File: src/rtl/mem_port_arbiter_if.sv
// Bus bundle between the CPU core, the debug read port, the arbiter and the
// unified memory.
//   slave  : arbiter view (requests and mem_rdata in; grants, responses and
//            memory drive out)
//   master : requester/memory view (mirror of slave)
// Parameter ADDR_W: memory line-index width (one line = 64 bits).
interface mem_port_arbiter_if #(
    parameter int unsigned ADDR_W = 8
);
    // CPU port
    logic              cpu_req;
    logic [1:0]        cpu_memwrite;
    logic [63:0]       cpu_adr;
    logic [63:0]       cpu_wdata;
    logic              cpu_gnt;
    logic              cpu_rvalid;
    logic [63:0]       cpu_rdata;

    // Debug read port
    logic              dbg_req;
    logic [ADDR_W-1:0] dbg_addr;
    logic              dbg_gnt;
    logic              dbg_rvalid;
    logic [63:0]       dbg_rdata;

    // Memory port
    logic              mem_en;
    logic [ADDR_W-1:0] mem_addr;
    logic [7:0]        mem_be;
    logic [63:0]       mem_wdata;
    logic [63:0]       mem_rdata;

    modport slave (
        input  cpu_req, cpu_memwrite, cpu_adr, cpu_wdata,
        input  dbg_req, dbg_addr,
        input  mem_rdata,
        output cpu_gnt, cpu_rvalid, cpu_rdata,
        output dbg_gnt, dbg_rvalid, dbg_rdata,
        output mem_en, mem_addr, mem_be, mem_wdata
    );

    modport master (
        output cpu_req, cpu_memwrite, cpu_adr, cpu_wdata,
        output dbg_req, dbg_addr,
        output mem_rdata,
        input  cpu_gnt, cpu_rvalid, cpu_rdata,
        input  dbg_gnt, dbg_rvalid, dbg_rdata,
        input  mem_en, mem_addr, mem_be, mem_wdata
    );
endinterface

File: src/rtl/mem_port_arbiter.sv
// Arbitrates the single unified memory port between the CPU core (fixed
// priority) and the read-only debug port. A wait counter lets debug win once
// it has been denied MAXWAIT consecutive cycles, bounding its latency.
// Grants and memory drive are combinational (zero-latency grant); read data
// returns one cycle after the grant and is routed to the recorded owner.
// Ports:
//   clk   : clock, rising edge
//   reset : asynchronous active-low reset; forces every output to 0
//   bus   : mem_port_arbiter_if.slave (CPU, debug and memory signals)
// Parameters: ADDR_W line-index width, MAXWAIT debug starvation limit (1..15).
module mem_port_arbiter #(
    parameter int unsigned ADDR_W  = 8,
    parameter int unsigned MAXWAIT = 4
) (
    input  logic               clk,
    input  logic               reset,
    mem_port_arbiter_if.slave  bus
);
    localparam int unsigned CNT_W = 4;

    typedef enum logic [1:0] {
        OWN_NONE = 2'd0,
        OWN_CPU  = 2'd1,
        OWN_DBG  = 2'd2
    } owner_e;

    logic [CNT_W-1:0] wait_cnt;
    logic [CNT_W-1:0] wait_cnt_nxt;
    owner_e           rsp_owner;
    owner_e           rsp_owner_nxt;
    logic             dbg_starved;
    logic             cpu_win;
    logic             dbg_win;

    // Low byte-offset bits and bits above the line index select nothing.
    logic unused_adr_bits;
    assign unused_adr_bits = ^{bus.cpu_adr[63:ADDR_W+3], bus.cpu_adr[1:0]};

    // State register
    always_ff @(posedge clk or negedge reset) begin
        if (!reset) begin
            wait_cnt  <= '0;
            rsp_owner <= OWN_NONE;
        end else begin
            wait_cnt  <= wait_cnt_nxt;
            rsp_owner <= rsp_owner_nxt;
        end
    end

    // Arbitration and next-state
    always_comb begin
        dbg_starved   = (wait_cnt == CNT_W'(MAXWAIT));
        cpu_win       = 1'b0;
        dbg_win       = 1'b0;
        wait_cnt_nxt  = wait_cnt;
        rsp_owner_nxt = OWN_NONE;

        if (bus.dbg_req && dbg_starved) begin
            dbg_win = 1'b1;
        end else if (bus.cpu_req) begin
            cpu_win = 1'b1;
        end else if (bus.dbg_req) begin
            dbg_win = 1'b1;
        end

        // Counts consecutive denied debug cycles, saturating at the limit.
        if (!bus.dbg_req || dbg_win) begin
            wait_cnt_nxt = '0;
        end else if (!dbg_starved) begin
            wait_cnt_nxt = wait_cnt + CNT_W'(1);
        end

        // Only reads produce a response next cycle.
        if (cpu_win && (bus.cpu_memwrite == 2'b00)) begin
            rsp_owner_nxt = OWN_CPU;
        end else if (dbg_win) begin
            rsp_owner_nxt = OWN_DBG;
        end
    end

    // Outputs: grants, memory drive, response routing; all held at 0 in reset
    always_comb begin
        bus.cpu_gnt    = 1'b0;
        bus.dbg_gnt    = 1'b0;
        bus.cpu_rvalid = 1'b0;
        bus.dbg_rvalid = 1'b0;
        bus.cpu_rdata  = 64'h0;
        bus.dbg_rdata  = 64'h0;
        bus.mem_en     = 1'b0;
        bus.mem_addr   = '0;
        bus.mem_be     = 8'h00;
        bus.mem_wdata  = 64'h0;

        if (reset) begin
            bus.cpu_gnt = cpu_win;
            bus.dbg_gnt = dbg_win;

            if (cpu_win) begin
                bus.mem_en   = 1'b1;
                bus.mem_addr = bus.cpu_adr[ADDR_W+2:3];
                unique case (bus.cpu_memwrite)
                    2'b00: bus.mem_be = 8'h00;
                    // Word data is replicated to both lanes; mem_be picks one.
                    2'b01: begin
                        bus.mem_be    = bus.cpu_adr[2] ? 8'hF0 : 8'h0F;
                        bus.mem_wdata = {2{bus.cpu_wdata[31:0]}};
                    end
                    default: begin
                        bus.mem_be    = 8'hFF;
                        bus.mem_wdata = bus.cpu_wdata;
                    end
                endcase
            end else if (dbg_win) begin
                bus.mem_en   = 1'b1;
                bus.mem_addr = bus.dbg_addr;
            end

            if (rsp_owner == OWN_CPU) begin
                bus.cpu_rvalid = 1'b1;
                bus.cpu_rdata  = bus.mem_rdata;
            end
            if (rsp_owner == OWN_DBG) begin
                bus.dbg_rvalid = 1'b1;
                bus.dbg_rdata  = bus.mem_rdata;
            end
        end
    end
endmodule

File: src/flat_wrapper.sv
// flat-port wrapper written by rule: the top's interface ports become plain ports
module mem_port_arbiter_flat 
#(
    parameter int unsigned ADDR_W  = 8,
    parameter int unsigned MAXWAIT = 4
)
  (clk, reset, bus_cpu_req, bus_cpu_memwrite, bus_cpu_adr, bus_cpu_wdata, bus_dbg_req, bus_dbg_addr, bus_mem_rdata, bus_cpu_gnt, bus_cpu_rvalid, bus_cpu_rdata, bus_dbg_gnt, bus_dbg_rvalid, bus_dbg_rdata, bus_mem_en, bus_mem_addr, bus_mem_be, bus_mem_wdata);
  mem_port_arbiter_if #(.ADDR_W(ADDR_W)) bus_i ();
  input  logic clk;
  input  logic reset;
  input wire logic [$bits(bus_i.cpu_req)-1:0] bus_cpu_req;
  input wire logic [$bits(bus_i.cpu_memwrite)-1:0] bus_cpu_memwrite;
  input wire logic [$bits(bus_i.cpu_adr)-1:0] bus_cpu_adr;
  input wire logic [$bits(bus_i.cpu_wdata)-1:0] bus_cpu_wdata;
  input wire logic [$bits(bus_i.dbg_req)-1:0] bus_dbg_req;
  input wire logic [$bits(bus_i.dbg_addr)-1:0] bus_dbg_addr;
  input wire logic [$bits(bus_i.mem_rdata)-1:0] bus_mem_rdata;
  output wire logic [$bits(bus_i.cpu_gnt)-1:0] bus_cpu_gnt;
  output wire logic [$bits(bus_i.cpu_rvalid)-1:0] bus_cpu_rvalid;
  output wire logic [$bits(bus_i.cpu_rdata)-1:0] bus_cpu_rdata;
  output wire logic [$bits(bus_i.dbg_gnt)-1:0] bus_dbg_gnt;
  output wire logic [$bits(bus_i.dbg_rvalid)-1:0] bus_dbg_rvalid;
  output wire logic [$bits(bus_i.dbg_rdata)-1:0] bus_dbg_rdata;
  output wire logic [$bits(bus_i.mem_en)-1:0] bus_mem_en;
  output wire logic [$bits(bus_i.mem_addr)-1:0] bus_mem_addr;
  output wire logic [$bits(bus_i.mem_be)-1:0] bus_mem_be;
  output wire logic [$bits(bus_i.mem_wdata)-1:0] bus_mem_wdata;
  assign bus_i.cpu_req = bus_cpu_req;
  assign bus_i.cpu_memwrite = bus_cpu_memwrite;
  assign bus_i.cpu_adr = bus_cpu_adr;
  assign bus_i.cpu_wdata = bus_cpu_wdata;
  assign bus_i.dbg_req = bus_dbg_req;
  assign bus_i.dbg_addr = bus_dbg_addr;
  assign bus_i.mem_rdata = bus_mem_rdata;
  assign bus_cpu_gnt = bus_i.cpu_gnt;
  assign bus_cpu_rvalid = bus_i.cpu_rvalid;
  assign bus_cpu_rdata = bus_i.cpu_rdata;
  assign bus_dbg_gnt = bus_i.dbg_gnt;
  assign bus_dbg_rvalid = bus_i.dbg_rvalid;
  assign bus_dbg_rdata = bus_i.dbg_rdata;
  assign bus_mem_en = bus_i.mem_en;
  assign bus_mem_addr = bus_i.mem_addr;
  assign bus_mem_be = bus_i.mem_be;
  assign bus_mem_wdata = bus_i.mem_wdata;
  mem_port_arbiter #(.ADDR_W(ADDR_W), .MAXWAIT(MAXWAIT)) u_core (.clk(clk), .reset(reset), .bus(bus_i));
endmodule
File: config.mk
export PLATFORM = ihp-sg13g2
export DESIGN_NAME = mem_port_arbiter_flat
export DESIGN_NICKNAME = d
export VERILOG_FILES = /design/src/rtl/mem_port_arbiter_if.sv /design/src/rtl/mem_port_arbiter.sv /design/src/flat_wrapper.sv
export SDC_FILE = /design/constraint.sdc
export NUM_CORES = 1
export LEC_CHECK = 0
export BUFFER_PORTS_ARGS = -buffer_cell sg13g2_buf_2
export CAP_MARGIN = 25
export CORE_ASPECT_RATIO = 2
export CORE_UTILIZATION = 25
export CTS_CLUSTER_DIAMETER = 100
export DETAILED_ROUTE_END_ITERATION = 10
export MAX_ROUTING_LAYER = Metal4
export PLACE_DENSITY = 0.78
export SLEW_MARGIN = 15
export SYNTH_ARGS = -nofsm -noshare
export SYNTH_HDL_FRONTEND = slang
export SYNTH_SLANG_ARGS = --single-unit
File: constraint.sdc
create_clock -name clk -period 0.9 [get_ports clk]
set_input_delay 0.045 -clock clk [delete_from_list [all_inputs] [get_ports clk]]
set_output_delay 0.045 -clock clk [all_outputs]
set_load 0.005 [all_outputs]
After elaboration in Yosys (flattened, before gate mapping)
Cells that the tools add are included.

cells by class
  multipliers = 0
  shift-type cells = 0
  add/sub/neg operators = 1
  div/mod/pow operators = 0
  reduce and logical (&&, ||, !) cells = 5
  multiplexer cells = 32
  bitwise logic cells = 0
  magnitude comparators = 0
  equality and inequality tests = 5

operators by type and width
  operator               number
  $mux W64               6
  $pmux W64 S2           1
  $mux W8                6
  $pmux W8 S2            1
  $mux W1                14
  $mux W4                2
  $add A4 B1 Y4 const B  1
  $eq A2 B1 Y1 const B   2
  $eq A4 B3 Y1 const B   1
  $mux W2                2
  $eq A2 B2 Y1 const B   1
  $logic_and A1 B1 Y1    2
  $logic_not A2 Y1       1
  $ne A2 B2 Y1 const B   1
  $logic_not A1 Y1       1
  $logic_or A1 B1 Y1     1

word-level totals
  bits in writable memories = 0
  memories = 0
  bits in read-only memories = 0
  latch bits = 0
  word-level logic and storage cells = 45
  output and inout bits = 213
  input bits = 206
  bits in registers = 6

Depth between registers and ports, before layout
Gate-level depths: netlist of run 1.

  depth after elaboration = 6
  gate-level depth with buffers = 7
  depth with buffers taken out = 4

Worst setup path before layout of run 1
No wires, ideal clock.

  path kind = register to output
  start point = reg u_core.wait_cnt[1]
  end point = out bus_mem_wdata[10]
  path buffers = 1
  cell stages (with the launch flop) = 6
  data required time = 0.855 ns
  data arrival time = 0.897 ns
  slack = -0.042 ns
  cell sequence = dfrbpq_1 -> nor2_2 -> and4_2 -> nor4_2 -> buf_8 -> and2_1

on the way
  longest elaborated chain between the ends = 5

ends and longest elaborated chain
  what                      line                    RTL
  start: declaration        mem_port_arbiter.sv:27  logic [CNT_W-1:0] wait_cnt;
  start signal: assignment  mem_port_arbiter.sv:45  wait_cnt <= wait_cnt_nxt;
  $eq A4 B3 Y1              mem_port_arbiter.sv:52  dbg_starved = (wait_cnt == CNT_W'(MAXWAIT));
  $logic_and A1 B1 Y1       mem_port_arbiter.sv:58  if (bus.dbg_req && dbg_starved) begin
  $mux W1                   mem_port_arbiter.sv:58
  $mux W64                  mem_port_arbiter.sv:98  if (cpu_win) begin
  $mux W64                  mem_port_arbiter.sv:94  if (reset) begin
  end: declaration          flat_wrapper.sv:27      output wire logic [$bits(bus_i.mem_wdata)-1:0] bus_mem_wdata;

Every way passes these cells.

Worst setup path in the final report of run 1
  start point = reg u_core.wait_cnt[1]
  end point = out bus_mem_wdata[15]

Same word-level chain as after synthesis.

==> results of run 1 <==
==> worst paths after layout <==
check	from	depth (start not counted)	to
min in group asynchronous	reset	3	u_core.wait_cnt[2]
hold / removal	bus_cpu_memwrite[1]	2	u_core.rsp_owner[0]
setup reg to reg	u_core.wait_cnt[3]	5	u_core.rsp_owner[1]
setup / recovery	u_core.wait_cnt[1]	7	bus_mem_wdata[15]
hold reg to reg	u_core.wait_cnt[0]	1	u_core.wait_cnt[0]
max in group asynchronous	reset	3	u_core.rsp_owner[1]
==> placed cells by master, fill, tap and decap left out, drive strengths merged <==
cell | synthesis | final
or2 | 1 | 1
and3 | 2 | 2
nor4 | 3 | 3
nor3 | 2 | 2
buf | 38 | 441
a22oi | 32 | 32
nor2 | 39 | 39
nand2b | 1 | 1
nor2b | 1 | 1
nand2 | 1 | 1
dfrbpq | 6 | 6
a21oi | 11 | 11
nand3 | 17 | 17
and4 | 1 | 1
xnor2 | 2 | 2
inv | 7 | 7
o21ai | 2 | 2
and2 | 163 | 163
nand4 | 1 | 1
==> layout make-up <==
class	instances	share of cell area, %
repair buffers	438	61.6
multi-input cells	279	33.1
flip-flops and latches	6	3.69
clock buffers	3	0.868
inverters	7	0.690
==> metal layers <==
metal	global-route usage (%)	wire [um]	part of all wire, %
Metal2	30.1	10800	45
Metal3	21.3	11700	49
Metal4	0.710	1460	6.1
Metal5	-	0	0
==> state kept, by name, summed over array words and instances (netlist names) <==
signal and count:
u_core.rsp_owner 2, u_core.wait_cnt 4
==> power groups by stage <==
stage | sequential (mW) | combinational [mW] | clock [mW]
floorplan | 0.378 | 0.266 | 0
global placement | 0.377 | 0.792 | 0
detailed placement | 0.377 | 0.813 | 0
CTS | 0.376 | 0.922 | 0.329
global route | 0.377 | 1.10 | 0.340
finish | 0.376 | 1.04 | 0.329
==> worst max-delay path: stages, from the launching register on <==
cell and delay [ns]:
sg13g2_dfrbpq_2 0.19, sg13g2_nor2_2 0.05, sg13g2_and4_2 0.10, sg13g2_nor4_2 0.17
sg13g2_buf_8 0.13, sg13g2_buf_2 0.08, sg13g2_and2_1 0.09, sg13g2_buf_2 0.08
==> through the flow <==
step / instances / area [sq um]
3_3_place_gp: 721 / 6870
4_1_cts: 731 / 7600
6_report: 733 / 8150
2_1_floorplan: 330 / 3250
3_5_place_dp: 721 / 6870
5_1_grt: 733 / 8150
==> cells by family after synthesis <==
kind of cell / synth area share, %
compound gates: 14.3
xor+xnor: 0.895
buf+inv: 11.9
flops: 9.06
simple gates: 63.8
==> what timing repair did <==
action,CTS,global route
setup endpoints to repair,190,189
pin swaps,63,86
setup buffers,8,2
hold endpoints to repair,0,0
resized for setup,92,40
==> results_dict.tcl, run 1 <==
set metrics [dict create \
    internal_power_mw 1.21 \
    ys_warn_count 1 \
    yosys.area.top_type_share_pct 45.6 \
    globalplace.congestion 0.963 \
    cts.sinks 6 \
    finalHoldViolCount 0 \
    viasPerCell 5.47 \
    route.antenna.remaining_nets 0 \
    io_pins 419 \
    finalCriticalPeriod_ns 1.07 \
    layout.filler_cells 621 \
    pwr-share-clk_pct 18.9 \
    drt_pre_antenna_iters 6 \
    multi_input_comb_area_sq_um 2700 \
    die_h_um 196 \
    ff_latch_area_sq_um 301 \
    final_min_period_over_clock_period_pct 119 \
    critical_path_peak_fanout 7 \
    die_area_sq_um 22700 \
    dr_drc_count 0 \
    power_per_cell_area_nw_per_um2 214 \
    clkSlewWorstSetupHoldPaths_ns 0.02 \
    wire_per_inst_um 32.7 \
    syn-cell-area_sq_um 3250 \
    postSynthNetCount 536 \
    final.setup.tns_ns -11.96 \
    critical_path.startpoint_type "flip-flop" \
    run_status "finished with violations" \
    cts_root_buf "sg13g2_buf_8" \
    route.final.wire_length_um 23900 \
    sw_frac_of_total_pct 30.3 \
    final-max-slew-violation-count 0 \
    place_ws_ns -0.0978 \
    routed-via-count 4012 \
    setup_viol_count_final 192 \
    synth.avg_cell_area_sq_um 9.84 \
    final_layout_size_suffix_gt1_share_pct 63.4 \
    regToRegSetupSlack_ns 0.07 \
    yosysMostFrequentCell "sg13g2_and2_1" \
    antenna_cells_inserted 0 \
    rsz0062_at_grt "true" \
    syn-instance-count 330 \
    worstMarginPinSlew_ns 0.191 \
    timing.max_cap.violations 0 \
    synth.largest_area_cell "sg13g2_and2_1" \
    power_switching_mw 0.529 \
    post_synth_num_cell_types 24 \
    ctsLongestPathBuffers 2 \
    cp_data_arrival_time_ns 1.03 \
    violated_checks "negative setup slack" \
    place.port_buffers 363 \
    finalHoldWorstSlack_ns 0.0838 \
    synth.yosys.seq_area_share_pct 9.06 \
    fmax_mhz 934 \
    later_pin_clock_latency_in_the_skew_report_ns 0.12 \
    die-width_um 116 \
    flow.area_growth_from_synthesis_pct 151 \
    postSynthRegisterBits 6 \
    worst_ir_drop_vdd_mv 2.96 \
    synthFlopType "sg13g2_dfrbpq_1" \
    place.detailed.hpwl_um 19500 \
    tritoncts.num_buffers 3 \
    grtUsageTotal_pct 17.8 \
    gr-total-overflow 0 \
    proportion_of_power_drawn_by_flip_flops_and_latches_pct 21.6 \
    layout.nets 941 \
    hold_path_class "in2reg" \
    pin_count_of_the_biggest_net_entering_global_routing 9 \
    ctsHoldBuffers 0 \
    floorplan.initialDensity_pct 25.5 \
    total_power_mw 1.74 \
    timing.slew.headroom_pct 92.4 \
    initialDrtViolationCount 245 \
    synthTopCellsByArea "sg13g2_and2_1 (46%), sg13g2_a22oi_1 (11%), sg13g2_dfrbpq_1 (9.1%), sg13g2_nor2_1 (8.5%), sg13g2_buf_1 (5.1%)" \
    criticalPathCategory "reg2out" \
    crit_required_ns 0.85 \
    antenna_found_initial 0 \
    static-leakage-power_nw 400 \
    core.rowCount 42 \
    worst_setup_path_end_kind "output pin" \
    finalCoreUtilization_pct 64.1 \
    grt_first_pass_wirelength_um 31000 \
    grt_pass1_vias 3617 \
    taps 0 \
    timing.final.ws_setup_ns -0.170 \
    synth_top_cells_by_count "sg13g2_and2_1 (163), sg13g2_nor2_1 (38), sg13g2_a22oi_1 (32)" \
    cts-htree-levels 1 \
    comb_power_share_pct 59.6 \
    coreArea_sq_um 12700 \
    clock-skew-final_ns 0.00135 \
    tritoncts "built" \
    number_of_max_fanout_violations_in_the_final_report 0 \
]
Power figures use the tool's default switching activity.
==> inputs of run 2 (changes only) <==
CORE_MARGIN = 25   (was unset)
SKIP_LAST_GASP = 1   (was unset)
==> run 2 against run 1 <==
The flow still finishes with violations (negative setup slack). Largest cell class unchanged. Sequential cell count unchanged. Count of clock-buffer cells in the layout up 1. Setup slack got worse by 0.044 ns. Sequential power is essentially flat. Final area up 2.8%. Maximum frequency fell by 4.0%. Utilization rose by 2.2 points. Via count rose by 3.7%. Highest routed layer unchanged. First-iteration DRC count up 4.1%. Hold slack worse by 0.0063 ns.
==> results_dict.tcl, run 2 (same netlist as run 1, synthesis figures left out) <==
set metrics [dict create \
    total_power_mw 1.81 \
    tritoncts.num_buffers 3 \
    regToRegSetupSlack_ns 0.07 \
    ctsHoldBuffers 0 \
    finalHoldViolCount 0 \
    layout.cells.most_common "sg13g2_buf_2" \
    later_pin_clock_latency_in_the_skew_report_ns 0.12 \
    globalplace.congestion 0.999 \
    grt_first_pass_wirelength_um 35200 \
    rsz0062_at_grt "true" \
    die-width_um 131 \
    die_area_sq_um 27600 \
    antenna_found_initial 0 \
    cp_data_arrival_time_ns 1.07 \
    number_of_max_fanout_violations_in_the_final_report 0 \
    grtUsageTotal_pct 16.8 \
    r2r-start "u_core.wait_cnt[1]" \
    taps 0 \
    route.antenna.remaining_nets 0 \
    hold_path_class "in2reg" \
    criticalPathCategory "reg2out" \
    viasPerCell 5.62 \
    antenna_cells_inserted 0 \
    largest_registers "u_core.wait_cnt (4), u_core.rsp_owner (2)" \
    initialDrtViolationCount 255 \
    timing.final.ws_setup_ns -0.214 \
    final.setup.tns_ns -12.06 \
    largest_register_ffs 4 \
    setup_viol_count_final 161 \
    wire_per_inst_um 37.6 \
    static-leakage-power_nw 387 \
    ctsLongestPathBuffers 2 \
    gr-total-overflow 0 \
    power_per_cell_area_nw_per_um2 216 \
    pin_count_of_the_biggest_net_entering_global_routing 9 \
    rr_endpoint "u_core.rsp_owner[1]" \
    final_min_period_over_clock_period_pct 124 \
    crit_required_ns 0.85 \
    cts.sinks 6 \
    cts-htree-levels 1 \
    fin_area_sq_um 8380 \
    min-delay-start "bus_cpu_memwrite[1]" \
    die_h_um 211 \
    place.detailed.hpwl_um 23500 \
    run_status "finished with violations" \
    cell_area_reported_after_detailed_placement_sq_um 6990 \
    clock-skew-final_ns 0.00205 \
    route.final.wire_length_um 27900 \
    grt_pass1_vias 3748 \
    finalCoreUtilization_pct 66.3 \
    timing.slew.headroom_pct 92.2 \
    critical_path.startpoint_type "flip-flop" \
    final_layout_size_suffix_gt1_share_pct 63.3 \
    drt_pre_antenna_iters 4 \
    io_pins 419 \
    worst_ir_drop_vdd_mv 3.61 \
    coreArea_sq_um 12700 \
    timing.max_cap.violations 0 \
    fmax_mhz 897 \
    cts_root_buf "sg13g2_buf_8" \
    floorplan.initialDensity_pct 25.7 \
    r2r_cells 5 \
    worstMarginPinSlew_ns 0.195 \
    top_register "u_core.wait_cnt" \
    cp-endpoint "bus_mem_addr[2]" \
    routed-via-count 4162 \
    worst_setup_path_end_kind "output pin" \
    critical_path_peak_fanout 8 \
    finalHoldWorstSlack_ns 0.0776 \
    layout.nets 948 \
    place.port_buffers 363 \
    core.rowCount 42 \
    flow.area_growth_from_synthesis_pct 158 \
    tritoncts "built" \
    clkSlewWorstSetupHoldPaths_ns 0.02 \
    launch_point_of_the_worst_path "u_core.wait_cnt[1]" \
    violated_checks "negative setup slack" \
    finalCriticalPeriod_ns 1.11 \
    mostFrequentLayoutCells "sg13g2_buf_2 (365), sg13g2_and2_1 (163), sg13g2_nor2_2 (35), sg13g2_a22oi_1 (32), sg13g2_buf_8 (32)" \
    layout.filler_cells 601 \
    dr_drc_count 0 \
    final-max-slew-violation-count 0 \
]
## run 2: worst max-delay path, stage by stage, from the launching register on
cell and delay [ns]:
sg13g2_dfrbpq_2 0.19, sg13g2_or2_2 0.14, sg13g2_o21ai_1 0.13, sg13g2_buf_4 0.16, sg13g2_nand3_1 0.11, sg13g2_a21oi_2 0.12, sg13g2_buf_8 0.10
## run 2: power breakdown
group	total, mW	internal [mW]	switching (mW)
clock network	0.337	0.257	0.0803
registers	0.376	0.372	0.00375
logic	1.10	0.630	0.467
total	1.81	1.26	0.551
## run 2: timing repair
action / CTS / global route
setup buffers: 8 / 7
resized for setup: 65 / 61
endpoints found under the setup margin: 192 / 203
hold endpoints to repair: 0 / 0
pin swaps: 45 / 108
## run 2: worst min-delay path by stage
stage                     endpoint  slack (ns)  depth (start not counted)
2_1_floorplan  u_core.rsp_owner[0]        0.11                          1
3_3_place_gp   u_core.rsp_owner[0]        0.21                          2
3_5_place_dp   u_core.rsp_owner[0]        0.21                          2
4_1_cts        u_core.rsp_owner[0]        0.08                          2
5_1_grt        u_core.rsp_owner[0]        0.09                          2
6_report       u_core.rsp_owner[0]        0.08                          2
## run 2: cell type report
class                   count  area [sq um]  area share (%)
inverters                   7          56.2           0.671
multi-input cells         279          2700            32.2
flip-flops and latches      6           299            3.57
clock buffers               4          78.0           0.931
repair buffers            445          5250            62.6
## run 2: layer usage
metal   vias up  global-route usage, %  part of all wire [%]  routed length, um
Metal1     1892                      -                     -                  -
Metal3      249                   22.0                    51              14300
Metal2     2021                   26.6                    43              12100
Metal5        -                      -                     0                  0
Metal4        0                  0.347                   5.5               1540
## run 2: stage by stage
step | instances | setup slack [ns]
final | 741 | -0.214
after global routing | 741 | -0.239
after CTS | 735 | -0.181
after detailed placement | 724 | -0.117
after global placement | 722 | -0.0271
after floorplan | 330 | -0.0116
==> inputs of run 3 (changes only) <==
CORE_UTILIZATION = 30   (was 25)
PLACE_DENSITY = 0.88   (was 0.78)
clock period = 1.4 ns   (was 0.9 ns; I/O delays follow)
==> run 3 against run 2 <==
The run now ends clean. Routed wire length down 13%. Die area down 12%. Combinational power down 53%. Final area down 20%. Hold slack better by 0.036 ns. First-iteration DRC count up 12%. Clock power down 39%. Critical path depth up 1. Via count down 12%. Sequential share of layout area up 0.82 points. Largest cell class unchanged. Largest power group unchanged. Highest routed layer unchanged.
==> results_dict.tcl, run 3 (same netlist as run 1, synthesis figures left out) <==
set metrics [dict create \
    cts.sinks 6 \
    initialDrtViolationCount 285 \
    flow.area_growth_from_synthesis_pct 106 \
    rr_endpoint "u_core.rsp_owner[1]" \
    floorplan.initialDensity_pct 31.0 \
    power_switching_mw 0.299 \
    final-max-slew-violation-count 0 \
    layout.nets 922 \
    taps 0 \
    tritoncts.num_buffers 3 \
    die_h_um 197 \
    final.setup.tns_ns 0 \
    number_of_max_fanout_violations_in_the_final_report 0 \
    comb_power_share_pct 53.8 \
    grt_pass1_vias 3556 \
    final_min_period_over_clock_period_pct 91.6 \
    route.antenna.remaining_nets 0 \
    worst_setup_path_end_kind "output pin" \
    grtUsageTotal_pct 18.0 \
    die_area_sq_um 24400 \
    timing.hold.worst_path_depth 2 \
    place.detailed.hpwl_um 22600 \
    drt_pre_antenna_iters 5 \
    hold_path_class "in2reg" \
    worst_ir_drop_vdd_mv 2.77 \
    critical_path.startpoint_type "flip-flop" \
    finalHoldViolCount 0 \
    io_pins 419 \
    tritoncts "built" \
    cp_data_arrival_time_ns 1.21 \
    r2r-start "u_core.wait_cnt[1]" \
    setup_viol_count_final 0 \
    cts_root_buf "sg13g2_buf_8" \
    globalplace.congestion 0.926 \
    pin_count_of_the_biggest_net_entering_global_routing 9 \
    largest_registers "u_core.wait_cnt (4), u_core.rsp_owner (2)" \
    largest_register_ffs 4 \
    r2r_cells 3 \
    timing.hold.worst_endpoint "u_core.rsp_owner[0]" \
    min-delay-start "bus_cpu_memwrite[0]" \
    timing.final.ws_setup_ns 0.118 \
    crit_required_ns 1.33 \
    viasPerCell 5.14 \
    proportion_of_power_drawn_by_flip_flops_and_latches_pct 25.0 \
    clkSlewWorstSetupHoldPaths_ns 0.02 \
    timing.slew.headroom_pct 88.3 \
    later_pin_clock_latency_in_the_skew_report_ns 0.12 \
    clock-skew-final_ns 0.00150 \
    antenna_cells_inserted 0 \
    pwr-share-clk_pct 21.2 \
    mostFrequentLayoutCells "sg13g2_buf_2 (367), sg13g2_and2_1 (163), sg13g2_buf_1 (50), sg13g2_nor2_1 (38), sg13g2_a22oi_1 (32)" \
    fmax_mhz 780 \
    gr-total-overflow 0 \
    critical_path_peak_fanout 8 \
    worstMarginPinSlew_ns 0.293 \
    finalCriticalPeriod_ns 1.28 \
    die-width_um 124 \
    dr_drc_count 0 \
    static-leakage-power_nw 295 \
    place.port_buffers 363 \
    top_register "u_core.wait_cnt" \
    grt_first_pass_wirelength_um 32700 \
    internal_power_mw 0.667 \
    run_status "completed" \
    place_ws_ns 0.142 \
    core.rowCount 38 \
    layout.cells.most_common "sg13g2_buf_2" \
    criticalPathCategory "reg2out" \
    cts-htree-levels 1 \
    final_layout_size_suffix_gt1_share_pct 52.8 \
    sw_frac_of_total_pct 31.0 \
    antenna_found_initial 0 \
    timing.max_cap.violations 0 \
    wire_per_inst_um 34.1 \
    regToRegSetupSlack_ns 0.67 \
    coreArea_sq_um 10500 \
    rsz0062_at_grt "false" \
    routed-via-count 3672 \
    route.final.wire_length_um 24400 \
    power_per_cell_area_nw_per_um2 144 \
    ctsLongestPathBuffers 2 \
    total_power_mw 0.966 \
]
[run 3: cell types whose count changed in the layout (fill, tap and decap cells not counted), sizes merged]
cell  before  now
buf      449  422
[run 3: critical path: stages, from the launching register on]
cell,delay (ns)
sg13g2_dfrbpq_1,0.23
sg13g2_nor2_2,0.07
sg13g2_and4_2,0.12
sg13g2_nor4_2,0.14
sg13g2_buf_2,0.17
sg13g2_buf_1,0.16
sg13g2_and2_1,0.12
sg13g2_buf_2,0.08
[run 3: power by group through the flow]
stage | sequential (mW) | combinational, mW | clock, mW
3_3_place_gp | 0.243 | 0.493 | 0
3_5_place_dp | 0.243 | 0.509 | 0
5_1_grt | 0.242 | 0.560 | 0.214
4_1_cts | 0.241 | 0.511 | 0.207
6_report | 0.241 | 0.520 | 0.205
2_1_floorplan | 0.242 | 0.172 | 0
[run 3: how the worst max path moves through the flow]
stage | cells past startpoint | startpoint | endpoint | slack (ns)
after floorplan | 5 | u_core.wait_cnt[1] | bus_mem_wdata[10] | 0.43
after global placement | 7 | reset | bus_cpu_rdata[27] | 0.21
after detailed placement | 7 | u_core.wait_cnt[1] | bus_mem_wdata[34] | 0.14
after CTS | 7 | u_core.wait_cnt[1] | bus_mem_wdata[34] | 0.01
after global routing | 6 | u_core.rsp_owner[0] | bus_cpu_rdata[27] | 0.01
final | 7 | u_core.wait_cnt[1] | bus_mem_wdata[22] | 0.12
[run 3: final cells by class]
class	count	area, sq um
fill	575	3780
inverter	7	39.9
timing repair buffer	419	3730
multi-input combinational	279	2570
sequential	6	294
clock buffer	3	70.8
[run 3: repair_timing]
action | CTS | global route
setup buffers | 0 | 2
gates resized for setup | 0 | 2
hold buffers | 0 | 0
setup endpoints to repair | 0 | 52
[run 3: stage by stage]
stage	instance area (sq um)	hold WS [ns]	util [%]	std cells
after global placement	6590	0.238	62.9	707
after global routing	6700	0.134	63.9	714
after detailed placement	6600	0.240	63.0	709
after floorplan	3250	0.130	-	330
after CTS	6680	0.113	63.7	712
final	6700	0.113	63.9	714
[run 3: layer usage]
metal,wire length (um),global-route usage [%],part of all wire [%],up-vias
Metal5,0,-,0,-
Metal4,909,0.283,3.7,0
Metal3,15000,27.2,62,149
Metal2,8430,23.7,35,1689
Metal1,-,-,-,1834
